==> src/rtl/instr_fetch_seq.sv <==
// instr_fetch_seq -- instruction fetch/sequencer for the 8-bit RISC core.
// Holds the PC, fetches from program memory into the IR and hands
// {opcode, operand} to the controller once per instruction (4 cycles:
// ADDR, DATA, DECODE, EXEC). JMP and SKZ are resolved here.
//
// Optional feature macro: SINGLE_STEP_EN (adds step/paused and an S_PAUSE
// state entered after every S_EXEC).
//
// Ports:
//   clock, reset      rising-edge clock, asynchronous active-high reset
//   load_in           program-load mode; fetch suspended, pc parked at RESET_PC
//   acc_zero          accumulator == 0, used by SKZ in S_EXEC
//   mem_rdata         memory read data, valid the cycle after mem_rd
//   mem_addr, mem_rd  memory address / read strobe
//   opcode            IR[7:5] while instr_vld, otherwise 000
//   operand           IR[ADDR_W-1:0]
//   instr_vld         high for the single decode cycle
//   halted            high while stopped on HLT
//   pc                program counter
//   step, paused      (SINGLE_STEP_EN only) advance pulse / waiting for step
module instr_fetch_seq #(
   parameter int                ADDR_W   = 5,
   parameter int                DATA_W   = 8,
   parameter logic [ADDR_W-1:0] RESET_PC = '0
) (
   input  logic              clock,
   input  logic              reset,
   input  logic              load_in,
   input  logic              acc_zero,
`ifdef SINGLE_STEP_EN
   input  logic              step,
`endif
   input  logic [DATA_W-1:0] mem_rdata,
   output logic [ADDR_W-1:0] mem_addr,
   output logic              mem_rd,
   output logic [2:0]        opcode,
   output logic [ADDR_W-1:0] operand,
   output logic              instr_vld,
   output logic              halted,
   output logic [ADDR_W-1:0] pc
`ifdef SINGLE_STEP_EN
   ,
   output logic              paused
`endif
);

   localparam logic [2:0] OP_HLT = 3'b000;
   localparam logic [2:0] OP_SKZ = 3'b001;
   localparam logic [2:0] OP_ADD = 3'b010;
   localparam logic [2:0] OP_AND = 3'b011;
   localparam logic [2:0] OP_XOR = 3'b100;
   localparam logic [2:0] OP_LDA = 3'b101;
   localparam logic [2:0] OP_JMP = 3'b111;

   typedef enum logic [2:0] {
      S_ADDR, S_DATA, S_DECODE, S_EXEC, S_HALT, S_LOAD
`ifdef SINGLE_STEP_EN
      , S_PAUSE
`endif
   } state_t;

   state_t              state_q, state_d;
   logic [ADDR_W-1:0]   pc_q, pc_d;
   logic [DATA_W-1:0]   ir_q, ir_d;
   // go_q is low only in the first cycle out of reset: the reset state is
   // S_ADDR but the read strobe must stay low while reset is applied, so the
   // first fetch is issued one cycle after release.
   logic                go_q, go_d;
   logic [ADDR_W-1:0]   pc_inc;
   logic [2:0]          ir_op;

   assign pc_inc = pc_q + ADDR_W'(1);
   assign ir_op  = ir_q[DATA_W-1 -: 3];

   always_ff @(posedge clock or posedge reset) begin
      if (reset) begin
         state_q <= S_ADDR;
         pc_q    <= RESET_PC;
         ir_q    <= '0;
         go_q    <= 1'b0;
      end else begin
         state_q <= state_d;
         pc_q    <= pc_d;
         ir_q    <= ir_d;
         go_q    <= go_d;
      end
   end

   always_comb begin
      state_d = state_q;
      pc_d    = pc_q;
      ir_d    = ir_q;
      go_d    = 1'b1;
      case (state_q)
         S_ADDR:   if (go_q) state_d = S_DATA;
         S_DATA: begin
            ir_d    = mem_rdata;
            pc_d    = pc_inc;
            state_d = S_DECODE;
         end
         S_DECODE: state_d = (ir_op == OP_HLT) ? S_HALT : S_EXEC;
         S_EXEC: begin
            if (ir_op == OP_JMP)
               pc_d = ir_q[ADDR_W-1:0];
            else if (ir_op == OP_SKZ && acc_zero)
               pc_d = pc_inc;
`ifdef SINGLE_STEP_EN
            state_d = S_PAUSE;
`else
            state_d = S_ADDR;
`endif
         end
         S_HALT:   state_d = S_HALT;
         S_LOAD: begin
            pc_d    = RESET_PC;
            state_d = S_ADDR;
         end
`ifdef SINGLE_STEP_EN
         S_PAUSE:  if (step) state_d = S_ADDR;
`endif
         default:  state_d = S_ADDR;
      endcase
      // Load mode wins from any state and discards the in-flight instruction.
      if (load_in) begin
         state_d = S_LOAD;
         pc_d    = RESET_PC;
         ir_d    = '0;
      end
   end

   always_comb begin
      mem_addr  = '0;
      mem_rd    = 1'b0;
      opcode    = OP_HLT;
      instr_vld = 1'b0;
      halted    = 1'b0;
`ifdef SINGLE_STEP_EN
      paused    = 1'b0;
`endif
      case (state_q)
         S_ADDR: begin
            mem_addr = go_q ? pc_q : '0;
            mem_rd   = go_q;
         end
         S_DECODE: begin
            instr_vld = 1'b1;
            opcode    = ir_op;
         end
         S_EXEC: begin
            mem_addr = ir_q[ADDR_W-1:0];
            case (ir_op)
               OP_ADD, OP_AND, OP_XOR, OP_LDA: mem_rd = 1'b1;
               default:                        mem_rd = 1'b0;
            endcase
         end
         S_HALT:   halted = 1'b1;
`ifdef SINGLE_STEP_EN
         S_PAUSE:  paused = 1'b1;
`endif
         default: ;
      endcase
   end

   assign operand = ir_q[ADDR_W-1:0];
   assign pc      = pc_q;

endmodule
==> config.mk <==
export PLATFORM = ihp-sg13g2
export DESIGN_NAME = instr_fetch_seq
export DESIGN_NICKNAME = d
export VERILOG_FILES = /design/src/rtl/instr_fetch_seq.sv
export SDC_FILE = /design/constraint.sdc
export NUM_CORES = 1
export LEC_CHECK = 0
export ABC_AREA = 1
export BUFFER_PORTS_ARGS = -buffer_cell sg13g2_buf_1
export CAP_MARGIN = 30
export CORE_AREA = 20 20 83 86
export CTS_CLUSTER_DIAMETER = 150
export DETAILED_ROUTE_END_ITERATION = 7
export DIE_AREA = 0 0 103 106
export PLACE_DENSITY_LB_ADDON = 0.08
export REMOVE_ABC_BUFFERS = 1
export SLEW_MARGIN = 0
export SYNTH_ARGS = -nofsm -noshare
export SYNTH_HDL_FRONTEND = slang
export SYNTH_SLANG_ARGS = --single-unit
==> constraint.sdc <==
create_clock -name clock -period 1.3 [get_ports clock]
set_input_delay 0.26 -clock clock [delete_from_list [all_inputs] [get_ports clock]]
set_output_delay 0.26 -clock clock [all_outputs]
set_load 0.01 [all_outputs]
---- Word level (Yosys, flattened, before mapping) ----
Cells that the tools add are included.
word-level totals
  register bits ........................... 17
  memories ................................ 0
  bits in writable memories ............... 0
  word-level logic and storage cells ...... 42
  memory bits (read-only) ................. 0
  latch bits .............................. 0
  output and inout bits ................... 21
  bits of input ports ..................... 12
operators by class
  bitwise logic cells ..................... 0
  equality and inequality tests ........... 13
  divide/modulo/power cells ............... 0
  add/sub/neg operators ................... 1
  shifts and indexed selects .............. 0
  reduce and logical (&&, ||, !) cells .... 7
  multipliers ............................. 0
  muxes and demuxes ....................... 17
  $lt $le $gt $ge ......................... 0
operators with widths
  kind                   count
  $mux W5                4
  $mux W8                2
  $eq A3 B3 Y1 const B   5
  $pmux W5 S3            1
  $eq A3 B2 Y1 const B   4
  $mux W3                4
  $pmux W3 S4            1
  $pmux W5 S2            1
  $eq A3 B1 Y1 const B   2
  $logic_not A3 Y1       2
  $add A5 B1 Y5 const B  1
  $ne A4 B4 Y1 const B   1
  $reduce_bool A4 Y1     1
  $reduce_or A4 Y1       1
  $mux W1                3
  $ne A3 B3 Y1 const B   1
  $pmux W1 S2            1
  $reduce_and A2 Y1      1
  $reduce_bool A2 Y1     1
  $logic_and A1 B1 Y1    1

---- Logic depth before layout (Yosys ltp) ----
Gate-level depths: netlist (run 1).
  word-level depth ........................ 6
  depth in mapped cells ................... 8
  depth with buffers taken out ............ 8

---- Least setup slack after synthesis (run 1) ----
OpenSTA, ideal clock, no wires.
  path kind ............................... flip-flop to output port
  start ................................... register state_q[1]
  end ..................................... output opcode[0]
  stages on the path, launching flop included .. 5
  required time ........................... 1.040 ns
  setup slack ............................. 0.365 ns
  arrival ................................. 0.675 ns
  cells stage by stage .................... dfrbpq_1 -> inv_1 -> nor3_1 -> inv_1 -> nor2_1
between the ends
  cells in the longest elaborated chain, start to end .. 2
ends and longest elaborated chain
  item                    RTL line  text
  start, declared         62        state_t state_q, state_d;
  start signal, assigned  82        state_q <= state_d;
  $eq A3 B2 Y1            140       case (state_q)
  $mux W3                 140
  end, declared           36        output logic [2:0] opcode,
No other way between the ends.

---- Worst setup path in the final report (run 1) ----
  start ................................... register state_q[0]
  end ..................................... output mem_addr[3]
between the ends
  cells in the longest elaborated chain, start to end .. 2
  elaborated cells between the ends (all ways) .. 3
  classes of those cells .................. eq/ne (1); mux (1); reduce/logical (1)
ends and longest elaborated chain
  item                                              RTL line  text
  $eq A3 B2 Y1 or $logic_not A3 Y1 (tied branches)  140
  $pmux W5 S2 *                                     140
  end, declared                                     34        output logic [ADDR_W-1:0] mem_addr,
Every way passes the cells marked *; elsewhere a longest branch is shown, timed or not.

==> results.toml, run 1 <==
[outcome]
status = "complete, no violations"

[synth]
avgSynthCellArea_sq_um = 13.16
synth_cell_types = 19
synth_area_leader_cell = "dfrbpq_1"
yosys.area.top_type_share = 0.4586
synthTopCellsByCount = "37 x nand2_1, 20 x inv_1, 18 x o21ai_1, 17 x dfrbpq_1, 11 x nand3_1"
synth_most_common_cell = "nand2_1"
synth_area_leaders = "dfrbpq_1 46%, nand2_1 15%, o21ai_1 9.0%"
ys_dominant_reg_cell = "dfrbpq_1"
syn-cell-area_sq_mm = 0.001816
synthCells = 138
yosysWarnings = 1
synth-seq-area-share = 0.4586
ys_ff_latch = 17

[timing]
timing.slew.headroom = 0.9077
worst_hold_slack_ns = 0.2218
hold_viol = 0
grt_setup_unrepaired = "yes"
drv_fanout = 0
finalSetupViolCount = 0
worst_pin_slew_ns = 0.2314
period_share = 0.9509
clock.fmax_mhz = 809.0
fin_setup_tns_ns = 0
skew_ns = 0.002172
finalMaxSlewViolations = 0
period_minus_slack_ns = 1.236

[clock_network]
insertion_delay_ns = 0.19
cts_max_level = 2
cts.path.max_buffers = 2
numCtsBuffers = 5
clkSinkCount = 17
hold_buffers = 0
cts-root-buf = "buf_2"
path_clk_slew_ns = 0.06
cts_tree = "done"

[power]
max-vdd-ir-drop_uv = 4253
clockPowerShare = 0.188
power_leakage_nw = 106.2
seq_power_share = 0.700
p_sw_w = 0.0002221
swShare = 0.2038
power_density_mw_per_mm2 = 506.6
pwr-share-comb = 0.112
cell_internal_pwr_w = 0.0008679

[setup_path]
startpoint_type = "flip-flop"
crit_required_ns = 1.04
path_delay_family = "buffers and inverters"
cp_common_cell = "buf_2"
crit_path_max_fanout = 7
cp.arrival_ns = 0.98
endpoint_kind = "output port"
cp_slowest_stage_delay_ns = 0.23
cp.buffers_inverters = 2
reg2reg_slack_ns = 0.22
rr_worst_depth = 8
crit_type = "reg -> out"
timing.rr.end = "pc[3]"
critPathSlowestCell = "dfrbpq_2"
worstPathCellList = "nand3_1 > buf_2 > o21ai_1 > buf_2"
worstReg2RegStart = "state_q[0]"

[global_route]
grt_pass1_vias = 965
grt_usage = 0.05385
grt_max_degree = 9
grt_pass1_wl_um = 6228
antenna_found_initial = 0
overflow = 0

[floorplan]
fp.dieH_um = 106
die-area_sq_mm = 0.01092
start_util = 0.4812
die_w_um = 103
tap_cells = 0
placementRows = 16
core_sq_mm = 0.003774
io_pins = 33

[layout]
nets = 191
area_growth_pct = 18.48
antennaDiodeCount = 0
layout.cells.non_filler = 180
final_layout_size_suffix_gt1_frac = 0.1167

[hold_path]
hp-start = "mem_rdata[4]"
hp-class = "in -> reg"
hold_depth = 3
holdPathEnd = "ir_q[4]"

[placement]
gp_congestion = 0.5094
dp_cells = 168
dp_hpwl_um = 3227
port_buffers = 32

[drt]
dr.pass1.iters = 4
wl_per_cell_um = 22.08
wl_um = 3974
drc_errors = 0
viasPerCell = 5.600
ant_nets = 0
vias = 1008
drt_iter0_drc = 62

[run]
cap_violations = 0
==> through the flow <==
stage | instance area (sq um) | setup WS (ns) | util | total power [W]
floorplan | 1780 | 0.3654 | - | 0.0008406
global placement | 2034 | 0.2347 | 0.5389 | 0.0008847
finish | 2152 | 0.06384 | 0.5702 | 0.001090
CTS | 2103 | 0.02457 | 0.5572 | 0.001091
global route | 2152 | -0.02716 | 0.5702 | 0.001136
detailed placement | 2034 | 0.1690 | 0.5389 | 0.0008881
==> registers in the layout (all words and copies together) (netlist names) <==
name	count
pc	5
go_q	1
ir_q	8
state_q	3
==> placed cells by master (no fill, tap or decap), types with 3 or more instances in the layout <==
cell type,count
o21ai_1,18
buf_1,36
nand4_1,5
inv_2,3
buf_2,8
nor2_1,7
a21oi_1,3
dfrbpq_1,14
inv_1,20
nand2_1,36
nand3_1,11
dfrbpq_2,3
==> cell families after synthesis <==
kind of cell / Yosys count / synth area share
other: 1 / 0.003996
flip-flops: 17 / 0.4586
buffers and inverters: 26 / 0.08592
AO/OA/AOI/OAI: 22 / 0.1109
AND/OR/NAND/NOR: 68 / 0.3087
XOR/XNOR: 4 / 0.03197
==> power by group through the flow <==
stage | sequential (W) | combinational, W | clock [W]
global route | 0.000765 | 0.000138 | 0.000233
global placement | 0.000770 | 0.000115 | 0
floorplan | 0.000769 | 0.0000711 | 0
detailed placement | 0.000770 | 0.000118 | 0
CTS | 0.000760 | 0.000119 | 0.000212
finish | 0.000763 | 0.000122 | 0.000205
==> tightest hold or removal path, stage by stage <==
cell and delay, ns:
buf_1 0.05, nand2_1 0.04, o21ai_1 0.04
==> cell type report <==
cell class                      count  area [sq um]
Multi-Input combinational cell     94         831.0
Sequential cell                    17         838.3
Clock buffer                        5         45.36
Inverter                           21         125.2
Timing Repair Buffer               39         288.5
Fill cell                         237          1622
Tie cell                            1         7.258
Clock inverter                      3         16.33
==> worst max-delay path by stage <==
stage	startpoint	slack, ns	depth (start not counted)	endpoint
2_1_floorplan	state_q[1]	0.37	4	opcode[0]
5_1_grt	state_q[2]	-0.03	5	mem_addr[3]
4_1_cts	state_q[1]	0.02	6	mem_addr[4]
3_5_place_dp	state_q[1]	0.17	6	mem_addr[4]
6_report	state_q[0]	0.06	4	mem_addr[3]
3_3_place_gp	state_q[1]	0.23	6	mem_addr[4]
==> per-layer routing <==
layer   wire (um)  GRT usage
Metal3       1716    0.08163
Metal4         84  0.0004598
Metal2       2173     0.1425
Metal5          0          0
==> what timing repair did <==
item,4_1_cts,5_1_grt
resized for setup,4,7
pin swaps,1,1
setup endpoints to repair,3,9
cloned,0,0
setup buffers,0,4
Power figures use the tool's default switching activity.
==> run 2: changes to the inputs <==
- MAX_ROUTING_LAYER: unset -> Metal4
==> run 2 against run 1 <==
Against the previous run: fmax hardly changed; clock-buffer cell count did not move; utilization did not move; non-clock buffer count unchanged; via count decreased by 0.40%; sequential power about the same; die area stayed put; register-to-register slack about the same; clock skew increased by 0.0016 ns; clock power about the same; sequential cell count did not move; critical path type unchanged; highest routed layer unchanged.
==> results.toml, run 2 (synthesized netlist as in run 1, its figures left out) <==
[drt]
drt_iter0_drc = 55
vias = 1004
dr.pass1.iters = 4
wl_um = 3967
drc_errors = 0
wl_per_cell_um = 22.04
viasPerCell = 5.578
ant_nets = 0

[placement]
gp_congestion = 0.6296
dp_slack_ns = 0.1690
port_buffers = 32
placed_area_sq_mm = 0.002034
dp_cells = 168
dp_hpwl_um = 3227

[floorplan]
die_w_um = 103
fp.dieH_um = 106
io_pins = 33
start_util = 0.4812
die-area_sq_mm = 0.01092
tap_cells = 0
core_sq_mm = 0.003774
placementRows = 16

[layout]
n_fill_cell = 237
layout.cells.non_filler = 180
fin_area_sq_mm = 0.002152
final_util = 0.5702
layout_common_cells = "36 x nand2_1, 36 x buf_1, 20 x inv_1"
area_growth_pct = 18.48
final_layout_size_suffix_gt1_frac = 0.1167
largest_reg_flops = 8
antennaDiodeCount = 0
top_register = "ir_q"
nets = 191

[power]
max-vdd-ir-drop_uv = 4277
power_leakage_nw = 106.2
power_density_mw_per_mm2 = 506.5

[timing]
setup_ws_ns = 0.06425
grt_setup_unrepaired = "yes"
hold_viol = 0
drv_fanout = 0
clock.fmax_mhz = 809.2
period_minus_slack_ns = 1.236
period_share = 0.9506
skew_ns = 0.003792
timing.slew.headroom = 0.9097
worst_pin_slew_ns = 0.2263
finalSetupViolCount = 0
worst_hold_slack_ns = 0.2212
finalMaxSlewViolations = 0

[clock_network]
numCtsBuffers = 5
cts_max_level = 2
cts.path.max_buffers = 2
path_clk_slew_ns = 0.05
cts_tree = "done"
insertion_delay_ns = 0.19
cts-root-buf = "buf_2"
hold_buffers = 0
clkSinkCount = 17

[setup_path]
cp.arrival_ns = 0.98
crit_type = "reg -> out"
cp.buffers_inverters = 2
cp_common_cell = "buf_2"
worstPathCellList = "nand3_1 > buf_2 > o21ai_1 > buf_2"
cp_slowest_stage_delay_ns = 0.23
endpoint_kind = "output port"
cp.depth = 4
crit_path_max_fanout = 7
rr_worst_depth = 8
crit_required_ns = 1.04
path_delay_family = "buffers and inverters"
startpoint_type = "flip-flop"
critPathSlowestCell = "dfrbpq_2"

[global_route]
grt_pass1_wl_um = 6264
grt_max_degree = 9
grt_pass1_vias = 970
grt_usage = 0.07607
antenna_found_initial = 0
overflow = 0

[outcome]
status = "complete, no violations"

[hold_path]
hold_depth = 3
hp-class = "in -> reg"

[run]
cap_violations = 0
## run 2: worst paths after layout
path,startpoint,to,slack (ns)
min in group asynchronous,reset,ir_q[2],0.30
min,mem_rdata[4],ir_q[4],0.22
max in group asynchronous,reset,state_q[2],0.71
max,state_q[0],mem_addr[3],0.06
min reg2reg,ir_q[0],ir_q[0],0.33
max reg2reg,state_q[0],pc[3],0.23
## run 2: per-stage QoR
stage,setup TNS [ns],power (W)
finish,0,0.001090
CTS,0,0.001091
floorplan,0,0.0008406
detailed placement,0,0.0008881
global route,-0.04438,0.001138
global placement,0,0.0008847
## run 2: layout make-up
class	instances	area, sq um	share of cell area
inverters	21	125.2	0.05818
clock inverters	3	16.33	0.007589
clock buffers	5	45.36	0.02108
flip-flops and latches	17	838.3	0.3895
repair buffers	39	288.5	0.1341
multi-input cells	94	831.0	0.3862
tie cells	1	7.258	0.003373
## run 2: worst register-to-register path: stages (launching register included)
cell      delay, ns
dfrbpq_2       0.23
nand3_1        0.19
buf_1          0.12
nor2_2         0.12
nor2b_2        0.10
nand2_1        0.05
nand2_1        0.05
nand2_1        0.04
nand2_1        0.05
## run 2: layer usage
metal,up-vias,track usage,routed length (um)
Metal1,538,-,-
Metal5,-,-,0
Metal3,22,0.08065,1694
Metal4,0,0.0004598,105
Metal2,444,0.1453,2167
## run 2: what timing repair did
item	in CTS	in global routing
setup buffers	0	4
resized for setup	4	7
pin swaps	1	1
endpoints found under the setup margin	3	9
## run 2: power breakdown
group | switching, W | internal (W)
clock network | 0.000122 | 0.0000833
registers | 0.0000213 | 0.000742
logic | 0.0000788 | 0.0000429
total | 0.000222 | 0.000868
==> run 3: changes to the inputs <==
- RECOVER_POWER: unset -> 100
==> run 3 against run 2 <==
Against the previous run: wire length about the same; sequential cell count unchanged; register-to-register slack about the same; critical path depth unchanged; first-iteration DRC count unchanged; non-clock buffer count unchanged; clock-buffer cell count unchanged; fmax about the same.
==> results.toml, run 3 (synthesized netlist as in run 1, its figures left out) <==
[outcome]
status = "complete, no violations"

[layout]
n_fill_cell = 238
top_register = "ir_q"
area_growth_pct = 18.28
largest_reg_flops = 8
layout_common_cells = "36 x nand2_1, 36 x buf_1, 20 x inv_1"
final_layout_size_suffix_gt1_frac = 0.1111
nets = 191
antennaDiodeCount = 0
final_util = 0.5692

[floorplan]
die-area_sq_mm = 0.01092
tap_cells = 0
io_pins = 33
core_sq_mm = 0.003774
placementRows = 16
start_util = 0.4812
fp.dieH_um = 106
die_w_um = 103

[global_route]
grt_pass1_vias = 970
antenna_found_initial = 0
grt_usage = 0.07607
grt_pass1_wl_um = 6264
grt_max_degree = 9
overflow = 0

[power]
p_sw_w = 0.0002227
seq_power_share = 0.700
p_total_w = 0.001090
clockPowerShare = 0.189
cell_internal_pwr_w = 0.0008677
power_leakage_nw = 106.1
max-vdd-ir-drop_uv = 4260
power_density_mw_per_mm2 = 507.6
swShare = 0.2042
pwr-share-comb = 0.111

[hold_path]
hp-class = "in -> reg"
hold_depth = 3

[drt]
metal3WireLength_um = 1694
dr.pass1.iters = 4
wl_per_cell_um = 22.05
metal4_length_um = 97
wl_um = 3969
drt_iter0_drc = 55
wl_metal2_um = 2178
ant_nets = 0
drc_errors = 0
viasPerCell = 5.589
vias = 1006

[clock_network]
numCtsBuffers = 5
clkSinkCount = 17
cts-root-buf = "buf_2"
hold_buffers = 0
cts_tree = "done"
insertion_delay_ns = 0.19
path_clk_slew_ns = 0.06
cts.path.max_buffers = 2
cts_max_level = 2

[setup_path]
endpoint_kind = "output port"
cp.arrival_ns = 0.98
crit_type = "reg -> out"
rr_worst_depth = 6
crit_required_ns = 1.04
crit_path_max_fanout = 7
startpoint_type = "flip-flop"

[timing]
drv_fanout = 0
period_minus_slack_ns = 1.237
finalSetupViolCount = 0
skew_ns = 0.003644
worst_pin_slew_ns = 0.2884
clock.fmax_mhz = 808.5
finalMaxSlewViolations = 0
timing.slew.headroom = 0.8850
grt_setup_unrepaired = "yes"
period_share = 0.9514
hold_viol = 0

[placement]
gp_congestion = 0.6296
dp_hpwl_um = 3227
port_buffers = 32

[run]
cap_violations = 0
run 3: stage by stage:
step / setup WS, ns / instances / hold slack, ns / TNS [ns] / instance area (sq um)
after floorplan: 0.3654 / 133 / 0.3110 / 0 / 1780
after global placement: 0.2347 / 168 / 0.3068 / 0 / 2034
after detailed placement: 0.1690 / 168 / 0.3155 / 0 / 2034
after CTS: 0.02457 / 176 / 0.2116 / 0 / 2103
after global routing: -0.02716 / 180 / 0.2010 / -0.04438 / 2148
final: 0.06314 / 180 / 0.2211 / 0 / 2148
run 3: power by group through the flow:
stage          clock [W]  sequential, W  combinational [W]
6_report        0.000206       0.000763           0.000121
3_3_place_gp           0       0.000770           0.000115
4_1_cts         0.000212       0.000760           0.000119
5_1_grt         0.000234       0.000765           0.000138
3_5_place_dp           0       0.000770           0.000118
2_1_floorplan          0       0.000769          0.0000711
run 3: layout make-up:
class	instances	area, sq um	area share
clock buffer	5	45.36	0.02111
clock inverter	3	16.33	0.007601
inverter	21	125.2	0.05828
multi-input combinational	94	827.4	0.3851
sequential	17	838.3	0.3902
tie	1	7.258	0.003378
timing repair buffer	39	288.5	0.1343
run 3: per-layer routing:
layer | track usage | vias to the layer above | part of all wire
Metal1 | - | 538 | -
Metal2 | 0.1453 | 444 | 0.55
Metal3 | 0.08065 | 24 | 0.43
Metal4 | 0.0004598 | 0 | 0.024
Metal5 | - | - | 0
run 3: timing repair:
action	4_1_cts	5_1_grt
pin swaps	1	1
endpoints found under the setup margin	3	9
resized for setup	4	7
setup buffers	0	4
run 3: worst max-delay path: stages, from the launching register on:
cell      delay, ns
dfrbpq_2       0.23
nand3_1        0.19
buf_2          0.14
o21ai_1        0.11
buf_2          0.11
run 3: final timing paths:
kind                       slack (ns)          from     endpoint
setup / recovery                 0.06    state_q[0]  mem_addr[3]
hold / removal                   0.22  mem_rdata[4]      ir_q[4]
setup reg to reg                 0.23    state_q[0]        pc[0]
hold reg to reg                  0.33       ir_q[0]      ir_q[0]
max in group asynchronous        0.71         reset        pc[3]
min in group asynchronous        0.31         reset      ir_q[2]
